Note: the PDK is modified. The flow below ran on ASAP7 with modified .lib files, in which the cells' delays, pin capacitances and power were randomly rescaled. The results are therefore not those of the original ASAP7. The other PDK files (.lef, .gds, wire RC) are unchanged.

--- src/rtl/fde_machine.sv ---
// Fetch-decode-execute phase sequencer with one-hot phase strobes.
// Define FDE_COUNT_EN to add the retired-instruction counter and its instr_count port.
//
// state   | meaning
// --------+-----------------------------------------------
// IDLE    | no instruction in flight; waits for halt=0
// FETCH   | instruction fetch phase
// DECODE  | instruction decode phase
// EXECUTE | execute phase; retires when en=1
module fde_machine #(
    parameter int COUNT_W = 16
) (
    input  logic               clk,
    input  logic               reset,
    input  logic               en,
    input  logic               halt,
    output logic [1:0]         state,
    output logic               fetch,
    output logic               decode,
    output logic               execute,
    output logic               instr_done
`ifdef FDE_COUNT_EN
    ,
    output logic [COUNT_W-1:0] instr_count
`endif
);

    typedef enum logic [1:0] {
        ST_IDLE    = 2'b00,
        ST_FETCH   = 2'b01,
        ST_DECODE  = 2'b10,
        ST_EXECUTE = 2'b11
    } phase_t;

    phase_t state_q;
    phase_t state_d;

    always_ff @(posedge clk or posedge reset) begin
        if (reset) begin
            state_q <= ST_IDLE;
        end else begin
            state_q <= state_d;
        end
    end

    // halt only matters at the phase boundaries where a new fetch could start
    always_comb begin
        state_d = state_q;
        if (en) begin
            case (state_q)
                ST_IDLE:    state_d = halt ? ST_IDLE : ST_FETCH;
                ST_FETCH:   state_d = ST_DECODE;
                ST_DECODE:  state_d = ST_EXECUTE;
                ST_EXECUTE: state_d = halt ? ST_IDLE : ST_FETCH;
                default:    state_d = ST_IDLE;
            endcase
        end
    end

    always_comb begin
        state      = state_q;
        fetch      = (state_q == ST_FETCH);
        decode     = (state_q == ST_DECODE);
        execute    = (state_q == ST_EXECUTE);
        instr_done = (state_q == ST_EXECUTE) && en;
    end

`ifdef FDE_COUNT_EN
    always_ff @(posedge clk or posedge reset) begin
        if (reset) begin
            instr_count <= '0;
        end else if (instr_done) begin
            instr_count <= instr_count + 1'b1;
        end
    end
`else
    // COUNT_W only sizes the counter; referenced so both builds share one parameter list
    if (COUNT_W < 1) begin : g_count_w_unused
    end
`endif

endmodule

--- config.mk ---
export PLATFORM = asap7
export DESIGN_NAME = fde_machine
export DESIGN_NICKNAME = d
export VERILOG_FILES = /design/src/rtl/fde_machine.sv
export SDC_FILE = /design/constraint.sdc
export NUM_CORES = 1
export LEC_CHECK = 0
export BUFFER_PORTS_ARGS = -buffer_cell BUFx4_ASAP7_75t_R
export CORE_AREA = 2.5 2.5 6.6 6.8
export CORNER = TC
export CTS_CLUSTER_SIZE = 16
export DETAILED_ROUTE_END_ITERATION = 10
export DIE_AREA = 0 0 9.1 9.3
export SLEW_MARGIN = 20
export SYNTH_ARGS = -nofsm -noshare
export SYNTH_HDL_FRONTEND = slang
export SYNTH_SLANG_ARGS = --single-unit
export TC_NLDM_LIB_FILES = /design/modified/asap7sc7p5t_AO_RVT_TT_nldm_211120.lib /design/modified/asap7sc7p5t_INVBUF_RVT_TT_nldm_220122.lib /design/modified/asap7sc7p5t_OA_RVT_TT_nldm_211120.lib /design/modified/asap7sc7p5t_SIMPLE_RVT_TT_nldm_211120.lib /design/modified/asap7sc7p5t_SEQ_RVT_TT_nldm_220123.lib
--- constraint.sdc ---
# times in ps, capacitances in fF
create_clock -name clk -period 270 [get_ports clk]
set_input_delay 54 -clock clk [delete_from_list [all_inputs] [get_ports clk]]
set_output_delay 54 -clock clk [all_outputs]
set_load 3 [all_outputs]
--- asap7_excerpts/config.mk ---
# From asap7/config.mk (excerpt)
# A value set with ?= is a default, which the design's own settings replace.
export DONT_USE_CELLS          = *x1p*_ASAP7* *xp*_ASAP7*
export DONT_USE_CELLS          += SDF* ICG*
export IO_PLACER_H             ?= M4
export IO_PLACER_V             ?= M5
export MIN_ROUTING_LAYER       ?= M2
export MIN_CLK_ROUTING_LAYER   ?= M4
export MAX_ROUTING_LAYER       ?= M7
--- asap7_excerpts/tech.lef ---
# From asap7/lef/asap7_tech_1x_201209.lef (excerpt)
LAYER M2
  TYPE ROUTING ;
  DIRECTION HORIZONTAL ;
  WIDTH 0.018 ;
  PITCH 0.045 0.036 ;
END M2
LAYER M3
  TYPE ROUTING ;
  DIRECTION VERTICAL ;
  PITCH 0.036 ;
  WIDTH 0.018 ;
END M3
LAYER M4
  TYPE ROUTING ;
  DIRECTION HORIZONTAL ;
  PITCH 0.048 ;
  WIDTH 0.024 ;
END M4
LAYER M5
  TYPE ROUTING ;
  DIRECTION VERTICAL ;
  PITCH 0.048 ;
  WIDTH 0.024 ;
END M5
LAYER M6
  TYPE ROUTING ;
  DIRECTION HORIZONTAL ;
  PITCH 0.064 ;
  WIDTH 0.032 ;
END M6
LAYER M7
  TYPE ROUTING ;
  DIRECTION VERTICAL ;
  PITCH 0.064 ;
  WIDTH 0.032 ;
  TYPE ROUTING ;
  DIRECTION VERTICAL ;
END M7
# From asap7/lef/asap7sc7p5t_28_R_1x_220121a.lef (excerpt)
SITE asap7sc7p5t
  CLASS CORE ;
  SIZE 0.054 BY 0.270 ;
END asap7sc7p5t
--- asap7_excerpts/setRC.tcl ---
# From asap7/setRC.tcl (excerpt)
# kohm/um and fF/um, for estimates until the routed wires are extracted.
set_layer_rc -layer M2 -resistance 4.62311E-02 -capacitance 1.84542E-01
set_layer_rc -layer M3 -resistance 3.63251E-02 -capacitance 1.53955E-01
set_layer_rc -layer M4 -resistance 2.03083E-02 -capacitance 1.89434E-01
set_layer_rc -layer M5 -resistance 1.93005E-02 -capacitance 1.71593E-01
set_layer_rc -layer M6 -resistance 1.18619E-02 -capacitance 1.76146E-01
set_layer_rc -layer M7 -resistance 1.25311E-02 -capacitance 1.47030E-01
set_wire_rc -signal -resistance 3.23151E-02 -capacitance 1.73323E-01
set_wire_rc -clock -resistance 5.13971E-02 -capacitance 1.44549E-01
--- asap7_excerpts/modified/cells.lib ---
/* modified .lib: these are not the original PDK's values */
/* Excerpt of the modified library that the flow read. Cells: for some kinds of gate, the type with
   the most instances after synthesis of the first run. Some cells of the worst setup path after
   synthesis of the first run are included. Some of that path's arcs have their delay table, with
   only the index points near the path's slews and loads. The other tables are samples, cut to their
   first index points. Units and nominal conditions, the same in each file, are given once.
   Everything else is left out. */
/* /design/modified/asap7sc7p5t_AO_RVT_TT_nldm_211120.lib (modified) */
library (asap7sc7p5t_AO_RVT_TT_nldm_211120) {
  delay_model : table_lookup;
  capacitive_load_unit (1,ff);
  leakage_power_unit : "1pW";
  time_unit : "1ps";
  voltage_unit : "1V";
  nom_voltage : 0.7;
  lu_table_template (delay_template_7x7_x1) {
    variable_1 : input_net_transition;
    variable_2 : total_output_net_capacitance;
  }
  power_lut_template (power_template_7x7_x1) {
    variable_1 : input_transition_time;
    variable_2 : total_output_net_capacitance;
  }
  cell (AOI21x1_ASAP7_75t_R) {
    area : 0.11664;
    leakage_power () {
      value : 281.849;
    }
    pin (Y) {
      direction : output;
      function : "(!A1 * !B) + (!A2 * !B)";
      timing () {
        related_pin : "A1";
        timing_sense : negative_unate;
        timing_type : combinational;
        cell_rise (delay_template_7x7_x1) {
          index_1 ("5, 10");
          index_2 ("0.36, 0.72, 1.44");
          values ( \
            "11.1846, 13.2763, 17.2954", \
            "12.8918, 14.9637, 19.0068" \
          );
        }
      }
      internal_power () {
        related_pin : "B";
        when : "(!A1 * !A2)";
        rise_power (power_template_7x7_x1) {
          index_1 ("5, 10");
          index_2 ("0.36, 0.72, 1.44");
          values ( \
            "0.182633, 0.185475, 0.188942", \
            "0.178497, 0.182031, 0.185229" \
          );
        }
      }
    }
    pin (A1) {
      direction : input;
      capacitance : 0.912266;
    }
    pin (A2) {
      direction : input;
      capacitance : 0.789897;
    }
    pin (B) {
      direction : input;
      capacitance : 0.930183;
    }
  }
}
/* /design/modified/asap7sc7p5t_INVBUF_RVT_TT_nldm_220122.lib (modified) */
library (asap7sc7p5t_INVBUF_RVT_TT_nldm_211120) {
  lu_table_template (delay_template_7x7_x1) {
    variable_1 : input_net_transition;
    variable_2 : total_output_net_capacitance;
  }
  cell (INVx1_ASAP7_75t_R) {
    area : 0.04374;
    leakage_power () {
      value : 112.038;
    }
    pin (Y) {
      direction : output;
      function : "!A";
      timing () {
        related_pin : "A";
        timing_sense : negative_unate;
        timing_type : combinational;
        cell_rise (delay_template_7x7_x1) {
          index_1 ("40, 80");
          index_2 ("2.88, 5.76, 11.52");
          values ( \
            "30.7773, 43.5585, 68.1392", \
            "42.2274, 59.2084, 84.969" \
          );
        }
      }
    }
    pin (A) {
      direction : input;
      capacitance : 0.619928;
    }
  }
}
/* /design/modified/asap7sc7p5t_SIMPLE_RVT_TT_nldm_211120.lib (modified) */
library (asap7sc7p5t_SIMPLE_RVT_TT_nldm_211120) {
  lu_table_template (delay_template_7x7_x1) {
    variable_1 : input_net_transition;
    variable_2 : total_output_net_capacitance;
  }
  power_lut_template (power_template_7x7_x1) {
    variable_1 : input_transition_time;
    variable_2 : total_output_net_capacitance;
  }
  cell (AND2x2_ASAP7_75t_R) {
    area : 0.08748;
    leakage_power () {
      value : 230.67;
    }
    pin (Y) {
      direction : output;
      function : "(A * B)";
      timing () {
        related_pin : "A";
        timing_sense : positive_unate;
        timing_type : combinational;
        cell_rise (delay_template_7x7_x1) {
          index_1 ("20, 40, 80, 160");
          index_2 ("1.44, 2.88, 5.76, 11.52");
          values ( \
            "27.5792, 31.8645, 39.3548, 53.3308", \
            "32.1402, 36.4972, 44.1, 58.1188", \
            "38.693, 43.2365, 50.8998, 65.0015", \
            "47.385, 52.1307, 59.9415, 74.1426" \
          );
        }
      }
    }
    pin (A) {
      direction : input;
      capacitance : 0.507492;
    }
    pin (B) {
      direction : input;
      capacitance : 0.552638;
    }
  }
  cell (MAJx3_ASAP7_75t_R) {
    area : 0.1458;
    leakage_power () {
      value : 693.843;
    }
    pin (Y) {
      direction : output;
      function : "(A * B) + (A * C) + (B * C)";
      timing () {
        related_pin : "A";
        timing_sense : positive_unate;
        timing_type : combinational;
        cell_rise (delay_template_7x7_x1) {
          index_1 ("5, 10");
          index_2 ("1.44, 2.88");
          values ( \
            "26.5314, 29.9235", \
            "28.1568, 31.545" \
          );
        }
      }
    }
    pin (A) {
      direction : input;
      capacitance : 0.519406;
    }
    pin (B) {
      direction : input;
      capacitance : 0.982073;
    }
    pin (C) {
      direction : input;
      capacitance : 0.833923;
    }
  }
  cell (NOR2x2_ASAP7_75t_R) {
    area : 0.1458;
    leakage_power () {
      value : 395.544;
    }
    pin (Y) {
      direction : output;
      function : "(!A * !B)";
      timing () {
        related_pin : "A";
        timing_sense : negative_unate;
        timing_type : combinational;
        cell_rise (delay_template_7x7_x1) {
          index_1 ("5, 10, 20");
          index_2 ("1.44, 2.88, 5.76");
          values ( \
            "14.3256, 18.7193, 27.3636", \
            "16.6165, 21.0386, 29.7262", \
            "20.2301, 25.1694, 33.9226" \
          );
        }
      }
      internal_power () {
        related_pin : "B";
        rise_power (power_template_7x7_x1) {
          index_1 ("5, 10");
          index_2 ("1.44, 2.88, 5.76");
          values ( \
            "0.349728, 0.354374, 0.360279", \
            "0.341398, 0.349602, 0.357175" \
          );
        }
      }
    }
    pin (A) {
      direction : input;
      capacitance : 1.58325;
    }
    pin (B) {
      direction : input;
      capacitance : 1.68168;
    }
  }
  cell (TIEHIx1_ASAP7_75t_R) {
    area : 0.04374;
    leakage_power () {
      value : 1.49062;
    }
    pin (H) {
      direction : output;
      function : "1";
    }
  }
}
/* /design/modified/asap7sc7p5t_SEQ_RVT_TT_nldm_220123.lib (modified) */
library (asap7sc7p5t_SEQ_RVT_TT_nldm_220123) {
  lu_table_template (delay_template_7x7) {
    variable_1 : input_net_transition;
    variable_2 : total_output_net_capacitance;
  }
  power_lut_template (passive_power_template_7x1) {
    variable_1 : input_transition_time;
  }
  cell (DFFASRHQNx1_ASAP7_75t_R) {
    area : 0.37908;
    leakage_power () {
      value : 562.682;
    }
    pin (QN) {
      direction : output;
      function : "IQN";
      timing () {
        related_pin : "CLK";
        timing_sense : non_unate;
        timing_type : rising_edge;
        cell_fall (delay_template_7x7) {
          index_1 ("5, 10, 20");
          index_2 ("2.88, 5.76");
          values ( \
            "93.4304, 112.097", \
            "95.8341, 114.501", \
            "100.506, 119.175" \
          );
        }
      }
    }
    pin (CLK) {
      direction : input;
      capacitance : 0.467528;
      internal_power () {
        when : "(!D * !RESETN * !SETN * !QN)";
        rise_power (passive_power_template_7x1) {
          index_1 ("5, 10");
          values ( \
            "0.283035, 0.279954" \
          );
        }
      }
    }
    pin (D) {
      direction : input;
      capacitance : 0.567296;
    }
    pin (RESETN) {
      direction : input;
      capacitance : 0.747188;
    }
    pin (SETN) {
      direction : input;
      capacitance : 1.09024;
    }
    ff (IQN,IQNN) {
      clear : "!SETN";
      clocked_on : "CLK";
      next_state : "!D";
      preset : "!RESETN";
    }
  }
}
Results with the modified .lib:
# --- After elaboration in Yosys (flattened, before gate mapping) ---
# Cells that the tools add are included.
totals:
  inputBits: 4
  out_inout_bits: 6
  register_bits: 2
  wordCells: 9
op_classes:
  reduce_logical: 3
  eq_ne: 3
  mux: 2
ops:
  columns: ["cell", "n"]
  rows:
  - ["$pmux W2 S3", 1]
  - ["$eq A2 B2 Y1 const B", 2]
  - ["$eq A2 B1 Y1 const B", 1]
  - ["$logic_not A2 Y1", 1]
  - ["$reduce_or A2 Y1", 1]
  - ["$logic_and A1 B1 Y1", 1]
  - ["$mux W1", 1]

# --- Longest topological paths before layout ---
# Gate-level depths: netlist of the first run.
logic_depth:
  ltp_word: 3
  depth_mapped: 3
  mapped_depth_nobuf: 3

# --- Worst setup path after synthesis of the first run ---
# No wires, ideal clock.
synth_path:
  path_kind: "reg2out"
  startpoint: "reg state_q[1] (netlist: state[1])"
  endpoint: "out decode"
  slack_ps: 40.3
  required_time_ps: 216.0
  n_path_buf: 0
  t_arrival_ps: 175.7
  stages_incl_launch_ff: 3
  path_cell_list: "DFFASRHQNx1 -> INVx1 -> AND2x2"
synth_between:
  elab_chain_len: 1
synth_lines:
  columns: ["element", "line_no", "text"]
  rows:
  - ["start: declaration", "35", "phase_t state_q;"]
  - ["start signal: assignment", "42", "state_q <= state_d;"]
  - ["$eq A2 B2 Y1", "63", "decode = (state_q == ST_DECODE);"]
  - ["end: declaration", "19", "output logic decode,"]
# Every way passes these cells.

# --- Final worst setup path of the first run ---
layout_path:
  startpoint: "reg state_q[1] (netlist: state[1])"
  endpoint: "out instr_done"
layout_between:
  elab_chain_len: 2
layout_lines:
  columns: ["element", "line_no", "text"]
  rows:
  - ["$eq A2 B2 Y1", "65", "instr_done = (state_q == ST_EXECUTE) && en;"]
  - ["$logic_and A1 B1 Y1", "65", null]
  - ["end: declaration", "21", "output logic instr_done"]
# Every way passes these cells.

# --- Cells and area after synthesis of the first run, for the excerpt's cell types ---
synth_cells_by_type:
  columns: ["cell", "n", "area_um2"]
  rows:
  - ["DFFASRHQNx1", 2, 0.758]
  - ["NOR2x2", 2, 0.292]
  - ["AOI21x1", 2, 0.233]
  - ["AND2x2", 2, 0.175]
  - ["INVx1", 2, 0.087]
  - ["MAJx3", 1, 0.146]
  - ["TIEHIx1", 1, 0.044]
  - ["other types (3)", 3, 0.292]
  - ["all cells", 15, 2.027]

# --- Slew, load and delay along the worst setup path after synthesis of the first run ---
# No wires, ideal clock.
synth_path_start:
  path_kind: "reg2out"
  launch_clk_at_ps: 0.0
synth_path_arcs:
  columns: ["cell", "arc", "edges", "in_slew_ps", "load_cap_fF", "cell_delay_ps"]
  rows:
  - ["DFFASRHQNx1", "CLK->QN", "rise->fall", 0.0, 3.22, 93.2]
  - ["INVx1", "A->Y", "fall->rise", 56.0, 4.44, 43.2]
  - ["AND2x2", "A->Y", "rise->rise", 54.6, 3.00, 39.3]
synth_path_end:
  t_arrival_ps: 175.7
  required_time_ps: 216.0
  slack_ps: 40.3

Results with the modified .lib:
==> results of run 1 <==
-- cell families (layout without fill, tap and decap cells) --
logic type	Yosys count	after routing	synth area share [%]
other cells	1	2	2.158
simple gates	6	6	34.53
buf+inv	3	19	7.194
compound gates	2	2	11.51
flops	2	2	37.41
fa+ha+maj	1	1	7.194
-- stage by stage --
step,area [µm²],power [mW]
after floorplan,2.070,0.05245
after global placement,3.864,0.07267
after detailed placement,3.864,0.07285
after CTS,4.476,0.09687
after global routing,4.578,0.1015
final,4.578,0.09707
-- timing repair --
action                                  in CTS  in global routing
pin swaps                                    2                  2
endpoints found under the setup margin       6                  5
setup buffers                                3                  1
resized for setup                            6                  1
-- how the worst max path moves through the flow --
| stage | from | end | slack (ps) | depth (start not counted) |
|---|---|---|---|---|
| 6_report | state[1] | instr_done | -14 | 3 |
| 5_1_grt | state[1] | instr_done | -21 | 3 |
| 4_1_cts | state[0] | instr_done | -16 | 3 |
| 3_5_place_dp | state[1] | instr_done | 18 | 3 |
| 3_3_place_gp | state[1] | instr_done | 18 | 3 |
| 2_1_floorplan | state[1] | decode | 40 | 2 |
-- power groups by stage --
stage                     Clock, mW  Combinational [mW]  Sequential (mW)
final                        0.0135              0.0631           0.0204
after global routing         0.0145              0.0663           0.0207
after CTS                    0.0141              0.0623           0.0205
after detailed placement          0              0.0522           0.0207
after global placement            0              0.0520           0.0207
after floorplan                   0              0.0322           0.0202
-- Yosys cell counts --
library cell  instances  area, µm²
DFFASRHQNx1           2     0.7582
AND2x4                1     0.1458
NOR2x2                2     0.2916
TIEHIx1               1    0.04374
INVx1                 2    0.08748
INVx2                 1    0.05832
AOI21x1               2     0.2333
AND2x2                2     0.1750
MAJx3                 1     0.1458
NOR2x1                1    0.08748
-- cell type report --
class / instances / area (µm²) / share of cell area, %
flip-flops and latches: 2 / 0.7582 / 16.56
well taps: 30 / 0.8748 / 19.11
tie cells: 2 / 0.08748 / 1.911
repair buffers: 13 / 1.414 / 30.89
inverters: 3 / 0.1458 / 3.185
clock buffers: 3 / 0.2187 / 4.777
multi-input cells: 9 / 1.079 / 23.57
-- metal layers --
layer	wire (µm)	vias to the layer above
M1	-	76
M2	14	88
M4	13	7
M7	0	-
M5	9	0
M3	21	15
M6	0	0
-- placed cells by master, fill, tap and decap left out, drive strengths merged --
cell       netlist  layout
BUF              0      16
DFFASRHQN        2       2
NOR2             3       3
AOI21            2       2
TIEHI            1       2
AND2             3       3
INV              3       3
MAJ              1       1
==> impl_results.md, run 1 <==
- Status: finished with violations
- Failing checks: setup timing
- Global-route M2 utilization: roughly 1.2%
- Grt M3 use: 1.502%
- Hold Crit Class: primary input to asynchronous set/reset pin
- Drt wl/cell: 0.9355 µm
- Seq pwr share: 21.1%
- Final Non-Filler Cells: between 60 and 70
- Post-CTS Hold Buffers: 0
- Most Crowded Layer GR: M3
- Syn Area/Cell: 0.1351 µm²
- Final WS setup: -13.66 ps
- I/O pins: 10
- Max_cap viols: 0
- Net switching power: 38.27 µW
- CTS root buffer: BUFx2
- Part of the power in combinational logic: 65.0%
- GRT overflow: 0
- Die height: between 9 and 10 µm
- Worst-path fanout max: 4
- Dpl ws: 17.63 ps
- Crit path cell chain: NOR2x2 > AND2x4 > BUFx6f
- DRC viols: 0
- H-tree level count: 1
- Routed WL: between 50 and 60 µm
- Internal power: 58.79 µW
- R2r endpoint: state[0]
- Clock tree buffer depth: 2
- Fin nets: 38
- Number of global-route vias before repair: 229
- Die X: 9.100 µm
- Worst Reg2Reg Path Length in Cells: 5
- Routed via count: 186
- Pre-Repair DR Iteration Count: 2
- Fmax: about 3.5 GHz
- Maximum vdd ir drop: 0.003464 V
- Die area: 84.63 µm²
- Net Sw Frac: 39.43%
- Fin. Hold Viols: 0
- Startpoint types: flip-flop
- Seq cells post-synth: 2
- Worst-path clk slew: around 9.5 ps
- Worst-Skew Late Latency: 44 ps
- Share of cells above drive strength 1: 71.88%
- LEAKAGE: 6.828 nW
- Critical path required time: 216 ps
- CORE AREA: 16.40 µm²
- TNS Setup: -36.00 ps
- First-pass GRT wire length: 91 µm
- Endpoint class of the critical path: primary output
- RSZ-0062 raised after global routing: yes
- Initial Util: 12.36%
- Placed insts: 55
- Slew headroom: 80.01%
- Synth cell types: 10
- Worst Max-Slew Pin Slew: 63.96 ps
- Max stage delay on crit path: between 90 and 100 ps
- Worst hold slack: 14.54 ps
- Critical path arrival: 230 ps
- Post-DP HPWL: approximately 52 µm
- Max reg flops: 2
- PD cells: 21200 mW/mm²
- Clock Skew: 1.073 ps
- YS warnings: 1
- Slowest library cell on the worst path: DFFASRHQNx1
- GR Util M4: under 10%
- Initial DRC count: 2
- GP Congestion: between 0.4 and 0.5
- Critical setup path kind: flip-flop to primary output
- Clk pwr share: 13.9%
- Post-DRT Antenna Nets: 0
- CTS tree: done
- Cell count after synthesis: 15
- Sequential area share after synthesis: 37.41%
- Final Cycle Share: 105.1%
- Core Util, Final: roughly 28%
- Fin. max-slew vios: 0
- CP delay by family, top: flip-flops
- GRT Util Overall: 1.031%
- Port bufs: 9
- Pin count of the biggest net entering global routing: 5
- Endpoints failing setup: 4
- Rows: 15
- Area Overhead vs Synth: 125.9%
- Clock Sink Count: 2
- R2R setup slack: between 15 and 20 ps
- Vias per inst: 3.000
- Fillers: between 90 and 100
- Final min period: 283.7 ps
- Ant diodes: 0
- Worst reg2reg path startpoint: state[0]
- TritonCTS Buffers: 3
- Buf/Inv on CP: 1
- Synthesized area: just over 2 µm²
(Power assumes the default switching activity.)
==> inputs of run 2 (changes only) <==
--- a/config.mk
+++ b/config.mk
@@ -11,6 +11,7 @@
 export CTS_CLUSTER_SIZE = 16
 export DETAILED_ROUTE_END_ITERATION = 10
 export DIE_AREA = 0 0 9.1 9.3
+export MAX_ROUTING_LAYER = M5
 export SLEW_MARGIN = 20
 export SYNTH_ARGS = -nofsm -noshare
 export SYNTH_HDL_FRONTEND = slang
Results with the modified .lib:
==> impl_results.md, run 2 (synthesis gave the netlist of run 1 again) <==
- Final Cycle Share: 105.1%
- Status: finished with violations
- Area Overhead vs Synth: 125.9%
- Worst Max-Slew Pin Slew: 64.28 ps
- LEAKAGE: ~6.8 nW
- Die area: roughly 85 µm²
- Vias per inst: about 3.0
- GP Congestion: 0.4449
- Fin. Hold Viols: 0
- Clock Skew: 1.047 ps
- First-pass GRT wire length: 93 µm
- Critical setup path kind: flip-flop to primary output
- PD cells: 21200 mW/mm²
- TritonCTS Buffers: 3
- Endpoint class of the critical path: primary output
- Final min period: ~280 ps
- Maximum vdd ir drop: ~0.0035 V
- Critical path required time: 216 ps
- Fmax: 3.524 GHz
- Worst-path fanout max: 4
- Crit path cell chain: NOR2x2 > AND2x4 > BUFx6f
- GRT Util Overall: 1.340%
- Initial Util: 12.36%
- Max stage delay on crit path: 97 ps
- Routed via count: 186
- Post-DP HPWL: 51.50 µm
- Die height: 9.300 µm
- Endpoints failing setup: 4
- Rows: 15
- Failing checks: setup timing
- Slew headroom: 79.91%
- Hold Crit Class: primary input to asynchronous set/reset pin
- Startpoint types: flip-flop
- Post-DRT Antenna Nets: 0
- Initial DRC count: 2
- Core Util, Final: roughly 28%
- GRT overflow: 0
- Final WS setup: -13.79 ps
- Total power: 97.05 µW
- Leading cell type in the layout, fill and taps excluded: BUFx4
- Max reg flops: 2
- Pin count of the biggest net entering global routing: 5
- Placed insts: 55
- Max_cap viols: 0
- I/O pins: 10
- Port bufs: 9
- Clock Sink Count: 2
- Clock tree buffer depth: 2
- Number of global-route vias before repair: about 220
- DRC viols: 0
- CTS root buffer: BUFx2
- Fin nets: 38
- Fin. max-slew vios: 0
- CTS tree: done
- Worst-path clk slew: 9 ps
- Ant diodes: 0
- Worst-Skew Late Latency: roughly 44 ps
- Drt wl/cell: 0.9355 µm
- H-tree level count: 1
- Die X: 9.100 µm
- Pre-Repair DR Iteration Count: 2
- RSZ-0062 raised after global routing: yes
- Routed WL: just under 60 µm
- Final Non-Filler Cells: 62
- Critical path arrival: 230 ps
- Most frequent cells in the layout: BUFx4 (5), BUFx3 (4), BUFx2 (3), BUFx6f (3)
- Slowest library cell on the worst path: DFFASRHQNx1
- Fillers: 97
- Share of cells above drive strength 1: 71.88%
- TNS Setup: -36.59 ps
- CORE AREA: approximately 16 µm²
## run 2: cell counts in the layout (fill, tap and decap cells not counted)
No cell type changed its count.
## run 2: per-stage QoR
step	hold slack (ps)	worst slack [ps]	area (µm²)
3_3_place_gp	62.76	17.81	3.864
3_5_place_dp	62.81	17.60	3.864
2_1_floorplan	29.27	40.34	2.070
5_1_grt	12.85	-21.47	4.578
6_report	14.60	-13.79	4.578
4_1_cts	13.58	-16.40	4.476
## run 2: cell type report
class	instances	area (µm²)	area share, %
well taps	30	0.8748	19.11
clock buffers	3	0.2187	4.777
multi-input cells	9	1.079	23.57
inverters	3	0.1458	3.185
repair buffers	13	1.414	30.89
tie cells	2	0.08748	1.911
flip-flops and latches	2	0.7582	16.56
## run 2: power by group
group | leakage (nW) | switching (mW) | internal [mW]
Clock | 0.370 | 0.00427 | 0.00925
Combinational | 5.73 | 0.0287 | 0.0343
Sequential | 0.727 | 0.00527 | 0.0152
## run 2: timing repair
item                                    CTS  global route
hold endpoints to repair                  0             0
setup buffers                             3             1
gates resized for setup                   6             1
endpoints found under the setup margin    6             5
hold buffers                              0             0
pin swaps                                 2             2
## run 2: worst paths after layout
path / start / endpoint / slack, ps / depth (start not counted)
max in group asynchronous: reset / state[1] / 237 / 2
setup / recovery: state[1] / instr_done / -14 / 3
hold / removal: reset / state[0] / 15 / 2
setup reg to reg: state[0] / state[0] / 18 / 5
min in group clk: en / state[0] / 41 / 2
hold reg to reg: state[1] / state[0] / 126 / 2
## run 2: worst max-delay path: cells and delay by family, from the launching register on
kind | cells | cell delay, ps
buffers and inverters | 1 | 24
DFF | 1 | 97
and+or+nand+nor | 2 | 65
## run 2: per-layer routing
layer / track usage [%] / wire length (µm) / vias up
M7: - / 0 / -
M6: - / 0 / 0
M5: 1.147 / 8 / 0
M4: 1.290 / 12 / 7
M3: 1.537 / 22 / 15
M2: 1.317 / 15 / 88
M1: - / - / 76
==> inputs of run 3 (changes only) <==
--- a/config.mk
+++ b/config.mk
@@ -12,6 +12,7 @@
 export DETAILED_ROUTE_END_ITERATION = 10
 export DIE_AREA = 0 0 9.1 9.3
 export MAX_ROUTING_LAYER = M5
+export PLACE_DENSITY = 0.44
 export SLEW_MARGIN = 20
 export SYNTH_ARGS = -nofsm -noshare
 export SYNTH_HDL_FRONTEND = slang
Results with the modified .lib:
==> impl_results.md, run 3 (synthesis gave the netlist of run 1 again) <==
- Status: finished with violations
- Failing checks: setup timing
- Critical path required time: 216 ps
- First-pass GRT wire length: 94 µm
- CTS root buffer: BUFx2
- Net switching power: 39.02 µW
- GP Congestion: 0.4542
- Post-DRT Antenna Nets: 0
- Rows: 15
- Number of global-route vias before repair: 189
- Slew headroom: 78.82%
- Worst Max-Slew Pin Slew: 67.76 ps
- Final Cycle Share: 105.6%
- R2R setup slack: 16 ps
- Fin. max-slew vios: 0
- Routed WL: about 64 µm
- CP delay by family, top: flip-flops
- PD cells: between 20000 and 25000 mW/mm²
- Fin. Hold Viols: 0
- Routed wl M3: 24 µm
- Fillers: 94
- Fin nets: 39
- Final min period: 285.2 ps
- Endpoints failing setup: 4
- CORE AREA: around 16 µm²
- Max stage delay on crit path: 97 ps
- Startpoint types: flip-flop
- Pin count of the biggest net entering global routing: 5
- Clk pwr share: 13.3%
- WL M2: about 19 µm
- Post-DP HPWL: about 58 µm
- Clock tree buffer depth: 2
- Die X: 9.100 µm
- Ant diodes: 0
- TritonCTS Buffers: 3
- Fmax: 3.506 GHz
- Worst Reg2Reg Path Length in Cells: 5
- Final WS setup: -15.22 ps
- Die area: 84.63 µm²
- Wire length on M4: 15 µm
- Part of the power in combinational logic: around two thirds
- H-tree level count: 1
- CTS tree: done
- Clock Skew: 1.049 ps
- Max reg flops: 2
- Worst-path clk slew: 9 ps
- Worst reg2reg path startpoint: state[0]
- Area Overhead vs Synth: 130.2%
- Net Sw Frac: 39.02%
- Buf/Inv on CP: 1
- Max_cap viols: 0
- Endpoint class of the critical path: primary output
- GRT overflow: 0
- Seq pwr share: between 20% and 30%
- Clock Sink Count: 2
- Crit path cell chain: NOR2x2 > AND2x4 > BUFx6f
- Critical setup path kind: flip-flop to primary output
- Dpl ws: 18.08 ps
- RSZ-0062 raised after global routing: yes
- TNS Setup: -41.47 ps
- Pre-Repair DR Iteration Count: 2
- Total power: between 90 and 100 µW
- GRT Util Overall: 1.350%
- Die height: 9.300 µm
- Initial Util: 12.36%
- DRC viols: 0
- Drt wl/cell: 1.016 µm
- CP Depth: 3
- Critical path arrival: 231 ps
- Hold Crit Class: primary input to asynchronous set/reset pin
- Initial DRC count: 1
- Worst-Skew Late Latency: 44 ps
- Internal power: 60.97 µW
- Most frequent cells in the layout: BUFx4 (5), BUFx3 (5), BUFx2 (3), BUFx6f (3)
- Share of cells above drive strength 1: 72.73%
- Worst-path fanout max: 4
- Port bufs: 9
- Core Util, Final: 28.44%
- I/O pins: 10
- Routed via count: 186
- Maximum vdd ir drop: about 0.0042 V
- R2r endpoint: state[0]
- Slowest library cell on the worst path: DFFASRHQNx1
- Vias per inst: 2.952
- LEAKAGE: 7.020 nW
## run 3: timing repair
action / CTS / global route
setup buffers: 3 / 2
setup endpoints to repair: 6 / 5
cloned: 0 / 0
pin swaps: 2 / 2
gates resized for setup: 7 / 0
hold buffers: 0 / 0
## run 3: power by group through the flow
stage	Combinational, mW	Clock [mW]	Sequential [mW]
after floorplan	0.0322	0	0.0202
after global placement	0.0524	0	0.0205
after detailed placement	0.0523	0	0.0209
after CTS	0.0627	0.0136	0.0208
after global routing	0.0692	0.0141	0.0210
final	0.0659	0.0133	0.0207
## run 3: stage by stage
stage | cell area, µm² | cells | hold slack (ps)
final | 4.666 | 63 | 15.16
after global routing | 4.666 | 63 | 14.54
after CTS | 4.491 | 61 | 14.72
after detailed placement | 3.864 | 55 | 63.17
after global placement | 3.864 | 55 | 62.98
after floorplan | 2.070 | 16 | 29.27
## run 3: layout make-up
class                      instances  area [µm²]  area share (%)
clock buffer                       3      0.2187           4.688
inverter                           3      0.1458           3.125
multi-input combinational          9       1.079           23.13
sequential                         2      0.7582           16.25
tap                               30      0.8748           18.75
tie                                2     0.08748           1.875
timing repair buffer              14       1.502           32.19
## run 3: per-layer routing
layer  vias up  share of wire (%)  GRT usage [%]
M7           -                  0              -
M6           0                  0              -
M5           0                7.8         0.8604
M4           8                 23          1.439
M3          13                 38          1.466
M2          87                 30          1.572
M1          78                  -              -
## run 3: how the worst max path moves through the flow
| stage | slack, ps | startpoint | end |
|---|---|---|---|
| final | -15 | state[1] | instr_done |
| after global routing | -22 | state[1] | decode |
| after CTS | -20 | state[0] | instr_done |
| after detailed placement | 18 | state[1] | instr_done |
| after global placement | 21 | state[1] | instr_done |
| after floorplan | 40 | state[1] | decode |
